===== config.mk =====
export PLATFORM = ihp-sg13g2
export DESIGN_NAME = regfile_mp
export DESIGN_NICKNAME = d
export VERILOG_FILES = /design/src/rtl/regfile_pkg.sv /design/src/rtl/regfile_rd_port.sv /design/src/rtl/regfile_mp.sv
export SDC_FILE = /design/constraint.sdc
export NUM_CORES = 2
export LEC_CHECK = 0
export ABC_CLOCK_PERIOD_IN_PS = 1600
export BUFFER_PORTS_ARGS = -buffer_cell sg13g2_buf_2
export CORE_AREA = 18 18 746 749
export CTS_CLUSTER_DIAMETER = 150
export CTS_CLUSTER_SIZE = 8
export DETAILED_ROUTE_END_ITERATION = 7
export DIE_AREA = 0 0 764 767
export PLACE_DENSITY = 0.37
export SYNTH_ARGS = -nofsm -noshare
export SYNTH_HDL_FRONTEND = slang
export SYNTH_SLANG_ARGS = --single-unit

===== constraint.sdc =====
create_clock -name clk -period 1.6 [get_ports clk]
set_input_delay 0.08 -clock clk [delete_from_list [all_inputs] [get_ports clk]]
set_output_delay 0.08 -clock clk [all_outputs]
set_load 0.01 [all_outputs]

===== src/rtl/regfile_pkg.sv =====
// Shared types and defaults for the multi-port GPR file.
// Holds default geometry, sweep FSM states and the zero word.
package regfile_pkg;

    localparam int RF_DW    = 32;
    localparam int RF_DEPTH = 32;

    typedef enum logic {
        RF_INIT = 1'b0,
        RF_RUN  = 1'b1
    } rf_state_e;

    localparam logic [RF_DW-1:0] ZERO_WORD = '0;

endpackage


===== src/rtl/regfile_rd_port.sv =====
// One read port of regfile_mp: gate, zero-reg and write bypass mux.
// Ports: run, re, raddr, both write ports, stored word in; rdata out.
module regfile_rd_port
    import regfile_pkg::*;
#(
    parameter int DW       = RF_DW,
    parameter int AW       = 5,
    parameter int ZERO_REG = 1
) (
    input  logic          run,
    input  logic          re,
    input  logic [AW-1:0] raddr,
    input  logic          we0,
    input  logic [AW-1:0] waddr0,
    input  logic [DW-1:0] wdata0,
    input  logic          we1,
    input  logic [AW-1:0] waddr1,
    input  logic [DW-1:0] wdata1,
    input  logic [DW-1:0] stored,
    output logic [DW-1:0] rdata
);

    localparam logic [DW-1:0] ZW = DW'(ZERO_WORD);

    // Port 1 is the younger write, so it is checked first.
    always_comb begin
        rdata = ZW;
        if (!run || !re) begin
            rdata = ZW;
        end else if (ZERO_REG != 0 && raddr == '0) begin
            rdata = ZW;
        end else if (we1 && waddr1 == raddr) begin
            rdata = wdata1;
        end else if (we0 && waddr0 == raddr) begin
            rdata = wdata0;
        end else begin
            rdata = stored;
        end
    end

endmodule


===== src/rtl/regfile_mp.sv =====
// Multi-port GPR file: N combinational read ports, two ordered writes.
// Ports: clk, rst, ready, we0/waddr0/wdata0, we1/waddr1/wdata1, re, raddr, rdata.
module regfile_mp
    import regfile_pkg::*;
#(
    parameter int DW       = RF_DW,
    parameter int DEPTH    = RF_DEPTH,
    parameter int RD_PORTS = 2,
    parameter int ZERO_REG = 1,
    localparam int AW      = $clog2(DEPTH)
) (
    input  logic                   clk,
    input  logic                   rst,
    output logic                   ready,
    input  logic                   we0,
    input  logic [AW-1:0]          waddr0,
    input  logic [DW-1:0]          wdata0,
    input  logic                   we1,
    input  logic [AW-1:0]          waddr1,
    input  logic [DW-1:0]          wdata1,
    input  logic [RD_PORTS-1:0]    re,
    input  logic [RD_PORTS*AW-1:0] raddr,
    output logic [RD_PORTS*DW-1:0] rdata
);

    rf_state_e     state;
    logic [AW-1:0] cnt;
    logic [DW-1:0] mem [DEPTH];
    logic          wen0;
    logic          wen1;

    assign ready = (state == RF_RUN);

    // Address 0 is read-only when hard-wired to zero.
    assign wen0 = we0 && !(ZERO_REG != 0 && waddr0 == '0);
    assign wen1 = we1 && !(ZERO_REG != 0 && waddr1 == '0);

    always_ff @(posedge clk) begin
        if (rst) begin
            state <= RF_INIT;
            cnt   <= '0;
        end else if (state == RF_INIT) begin
            cnt <= cnt + AW'(1);
            if (cnt == AW'(DEPTH - 1)) begin
                state <= RF_RUN;
            end
        end
    end

    // Port 1 assigned last so it wins an address clash.
    always_ff @(posedge clk) begin
        if (!rst) begin
            if (state == RF_INIT) begin
                mem[cnt] <= '0;
            end else begin
                if (wen0) begin
                    mem[waddr0] <= wdata0;
                end
                if (wen1) begin
                    mem[waddr1] <= wdata1;
                end
            end
        end
    end

    for (genvar i = 0; i < RD_PORTS; i++) begin : g_rd
        regfile_rd_port #(
            .DW       (DW),
            .AW       (AW),
            .ZERO_REG (ZERO_REG)
        ) u_rd (
            .run    (ready),
            .re     (re[i]),
            .raddr  (raddr[i*AW +: AW]),
            .we0    (we0),
            .waddr0 (waddr0),
            .wdata0 (wdata0),
            .we1    (we1),
            .waddr1 (waddr1),
            .wdata1 (wdata1),
            .stored (mem[raddr[i*AW +: AW]]),
            .rdata  (rdata[i*DW +: DW])
        );
    end

endmodule


### Word-level counts from Yosys, hierarchy flattened

Memory sizes are Yosys's and may differ from the RTL's.
Index checks and enable logic that the tools add are counted.

| word-level totals | value |
|---|---|
| input bits | 90 |
| word-level logic and storage cells | 51 |
| RAM bits | 1,024 |
| bits in registers | 6 |
| memories kept | 1 |
| output and inout port bits | 65 |

| operators by class | value |
|---|---|
| equal/unequal tests | 5 |
| mux-type cells | 24 |
| reductions and logical operators | 18 |
| add/subtract/negate cells | 1 |

Memories:

| name | depth | width | rd ports | clocked after memory_dff | wr ports | line | text |
|---|---|---|---|---|---|---|---|
| mem | 32 | 32 | 2 | 0 | 2 | regfile_mp.sv:28 | `logic [DW-1:0] mem [DEPTH];` |

Operators with widths:

| operator | count |
|---|---|
| $mux 32 | 9 |
| $reduce_or 32->1 | 1 |
| $eq 5x5->1 | 4 |
| $logic_not 5->1 | 4 |
| $mux 1 | 14 |
| $logic_and 1x1->1 | 6 |
| $add 5x1->5 const B | 1 |
| $eq 5x5->1 const B | 1 |
| $logic_not 1->1 | 5 |
| $mux 5 | 1 |
| $logic_or 1x1->1 | 2 |

### Longest topological paths before layout

| logic depth | value |
|---|---|
| word-level depth | 9 |
| gate-level depth with buffers | 12 |
| gate-level depth less buffers | 6 |

### Hierarchy

A second synthesis with hierarchy kept.

| second synthesis, totals | value |
|---|---|
| cells, all modules | 6,521 |
| area, all modules | 128,529.8 µm² |

Modules (own cells, without submodules):

| module | sequential area each (µm²) | area each (µm²) | times used | cells an instance |
|---|---|---|---|---|
| regfile_mp | 50,458.5 | 123,963.5 | 1 | 6,097 |
| regfile_rd_port | 0.0 | 2,283.1 | 2 | 212 |

### Worst setup path before layout

OpenSTA, ideal clock, no wires.

| path | value |
|---|---|
| kind | flip-flop to flip-flop |
| start point | reg state (netlist: ready) |
| end point | mem mem[29][8] in the netlist's numbering |
| setup time | 122 ps |
| arrival | 1,404 ps |
| period minus slack after synthesis | 1,526 ps |
| path slack | 74 ps |
| required time | 1,478 ps |
| cell stages (with the launch flop) | 13 |
| path buffers | 6 |
| cells stage by stage | dfrbpq_1 -> buf_16 -> nand3b_1 -> buf_4 -> a21o_2 -> buf_8 -> a21oi_2 -> and2_2 -> buf_8 -> a21o_1 -> buf_8 -> buf_16 -> mux2_1 |

RTL lines:

| element | line | text |
|---|---|---|
| from (decl) | regfile_mp.sv:26 | `rf_state_e state;` |
| from (signal assigned) | regfile_mp.sv:40 | `state <= RF_INIT;` |
| from (signal assigned) | regfile_mp.sv:45 | `state <= RF_RUN;` |
| to (decl) | regfile_mp.sv:28 |  |

### Worst setup path in the final report

| path | value |
|---|---|
| start point | in raddr[7] |
| end point | out rdata[52] |

| on the way | value |
|---|---|
| cells in the longest elaborated chain, start to end | 6 |
| elaborated cells between the ends (all ways) | 10 |
| those cells by class | eq/ne: 2; mux: 4; reduce/logical: 3; memory: 1 |

Ends and longest elaborated chain:

| element | line | text |
|---|---|---|
| from (decl) | regfile_mp.sv:22 | `input logic [RD_PORTS*AW-1:0] raddr,` |
| parallel branches: the longest is 4 deep, another holds $mem_v2 32x32 | n/a |  |
| $mux 32 * | regfile_rd_port.sv:30 | `end else if (ZERO_REG != 0 && raddr == '0) begin` |
| $mux 32 * | regfile_rd_port.sv:28 | `if (!run \|\| !re) begin` |
| to (decl) | regfile_mp.sv:23 | `output logic [RD_PORTS*DW-1:0] rdata` |

Mark *: on every way between the ends.

==> impl_metrics.env <==
export IMPL_h_tree_depth=5
export IMPL_yosysSeqAreaShare=0.382
export IMPL_leakage_nw=23800
export IMPL_ys_warn_count=1
export IMPL_yosysTopAreaCellShare=0.382
export IMPL_postLayoutCellArea_sq_um=174000
export IMPL_yosys_area_share_xor_xnor=0.00264
export IMPL_grt_pass1_vias=59600
export IMPL_grt_max_degree=9
export IMPL_drive_above_1_share=0.210
export IMPL_place_ws_ps=-822
export IMPL_gp_congestion=0.494
export IMPL_final_fill_count=33700
export IMPL_cp_data_arrival_time_ps=1950
export IMPL_die_x_microns=764
export IMPL_place_area_sq_um=155000
export IMPL_finalClockSkew_ps=17.6
export IMPL_dp_hpwl_microns=389000
export IMPL_cts_sinks=1030
export IMPL_drv_fanout=0
export IMPL_core_area_sq_um=531000
export IMPL_required_ps=1520
export IMPL_layout_nets=9095
export IMPL_violations="negative setup slack"
export IMPL_dieArea_sq_um=586000
export IMPL_layout_common_cells="mux2_1 (1266), tiehi (1030), o21ai_1 (1029), nand2_1 (997), dfrbpq_1 (995)"
export IMPL_wirelength_microns=486000
export IMPL_rows=193
export IMPL_clkLatencyLatePin_ps=410
export IMPL_yosysTopAreaCell="dfrbpq_1"
export IMPL_slew_violations=0
export IMPL_regToRegStartpoint="ready$_SDFF_PP0_"
export IMPL_avgSynthCellArea_sq_um=20.2
export IMPL_vdd_drop_max_mv=11.2
export IMPL_drt_pass1_iterations=5
export IMPL_startpoint_type="input pin"
export IMPL_power_density_nw_per_um2=373
export IMPL_synth_mux_area_frac=0.314
export IMPL_drcViolationCount=0
export IMPL_rsz0062_at_grt="yes"
export IMPL_drt_initial_drc_count=4067
export IMPL_initial_utilization=0.249
export IMPL_fmax_mhz=492
export IMPL_hold_path_class="in2reg"
export IMPL_taps=0
export IMPL_grt_usage=0.103
export IMPL_final_common_cell="mux2_1"
export IMPL_min_period_over_period=1.27
export IMPL_grt_overflow=0
export IMPL_num_vias=59400
export IMPL_min_from="wdata0[21]"
export IMPL_synth_cell_types=39
export IMPL_yosys_register_bits=1030
export IMPL_root_buffer="buf_16"
export IMPL_netlist_area_sq_um=132000
export IMPL_synth_top_flop_cell="dfrbpq_1"
export IMPL_tightest_slew_ps=466
export IMPL_utilization=0.328
export IMPL_synth_area_top_cells="dfrbpq_1 (38%), mux2_1 (17%), mux4_1 (14%)"
export IMPL_maxCapViolations=0
export IMPL_outcome="finished, violations left"
export IMPL_synth_comb_area_leader="multiplexers"
export IMPL_port_buffers=154
export IMPL_power_mw=65.0
export IMPL_synthSimpleGateAreaFrac=0.0848
export IMPL_endpoint_kind="output port"
export IMPL_die_y_microns=767
export IMPL_ant_nets=0
export IMPL_areaGrowthSynthToFinish_pct=31.8
export IMPL_ios=155
export IMPL_criticalPathCategory="in2out"
export IMPL_max_slew_margin_rel=0.814
export IMPL_antenna_found_initial=17
export IMPL_dp_cells=8557
export IMPL_synth_compound_area_frac=0.0967
export IMPL_crit_start="raddr[7]"
export IMPL_viasPerCell=6.59
export IMPL_hold_viol=0
export IMPL_netlist_instances=6531
export IMPL_critical_path_peak_fanout=8
export IMPL_setup_ws_ps=-432
export IMPL_grt_pass1_wl_microns=637000
export IMPL_cts_tree="built"
export IMPL_finalCriticalPeriod_ps=2030
export IMPL_wire_per_inst_microns=53.9
export IMPL_setup_viol=1071
export IMPL_clk_pin_slew_ps=30
export IMPL_final_cells=9010
export IMPL_cts_buffer_depth=4
export IMPL_cts_buffers=170
==> power breakdown <==
group | switching, mW | internal [mW]
combinational | 2.37 | 2.59
sequential | 0.0371 | 35.0
clock | 9.28 | 15.8
==> cells by family after synthesis <==
group / count (synthesis)
multiplexers: 1756
AO/OA/AOI/OAI: 1343
buffers and inverters: 960
flip-flops: 1030
other: 1
XOR/XNOR: 24
AND/OR/NAND/NOR: 1417
==> state kept, by name, summed over array words and instances, names as in the netlist <==
signal and cells:
mem 1024, ready 1, cnt 5
==> timing repair <==
action                                  4_1_cts  5_1_grt
endpoints found under the setup margin     1016     1086
setup buffers                               184      126
hold buffers                                 38        0
endpoints found under the hold margin       137        0
gates resized for setup                     574      294
pin swaps                                   121       85
==> cell usage after synthesis, types with 93 or more instances <==
cell / count
buf_8: 259
buf_4: 241
buf_2: 185
nand2_1: 1035
a22oi_1: 93
and2_1: 120
mux2_1: 1273
dfrbpq_1: 1030
mux4_1: 483
buf_1: 170
a21oi_1: 135
o21ai_1: 1029
==> metrics by stage <==
stage	setup TNS [ps]	hold slack [ps]
floorplan	0	199
global placement	-108330	276
detailed placement	-127290	278
CTS	-137890	0.247
global route	-259770	17.8
finish	-121480	129
==> path summary, 6_finish.rpt <==
| path | to | slack (ps) | cells past startpoint |
|---|---|---|---|
| max | rdata[52] | -430 | 12 |
| max reg2reg | mem[1][26]$_DFFE_PP_ | -220 | 14 |
| min reg2reg | mem[0][6]$_DFFE_PP_ | 290 | 1 |
| min | mem[5][21]$_DFFE_PP_ | 130 | 5 |
==> critical path, stage by stage <==
cell and delay [ps]:
buf_2 130, xor2_1 130, nor4_2 260, buf_2 150, and3_1 140, buf_8 140
nor2_1 100, buf_8 140, buf_8 90, a221oi_1 330, buf_2 180, buf_8 80
==> layer usage <==
metal / part of all wire / routed length, microns / track usage / vias up
Metal5: 0.0014 / 670 / 0.000375 / -
Metal4: 0.037 / 18000 / 0.00560 / 36
Metal3: 0.47 / 228000 / 0.177 / 1588
Metal2: 0.49 / 239000 / 0.235 / 28900
Metal1: - / - / - / 28800
==> cell type report <==
| class | count | area [sq um] | share of cell area |
|---|---|---|---|
| multi-input cells | 4540 | 66300 | 0.381 |
| flip-flops and latches | 1030 | 50500 | 0.290 |
| repair buffers | 2196 | 41700 | 0.240 |
| clock buffers | 173 | 7850 | 0.0451 |
| tie cells | 1030 | 7480 | 0.0429 |
| inverters | 37 | 205 | 0.00118 |
| diodes | 3 | 16.3 | 0.0000938 |
| clock inverters | 1 | 7.26 | 0.0000417 |
Power figures use the tool's default switching activity.
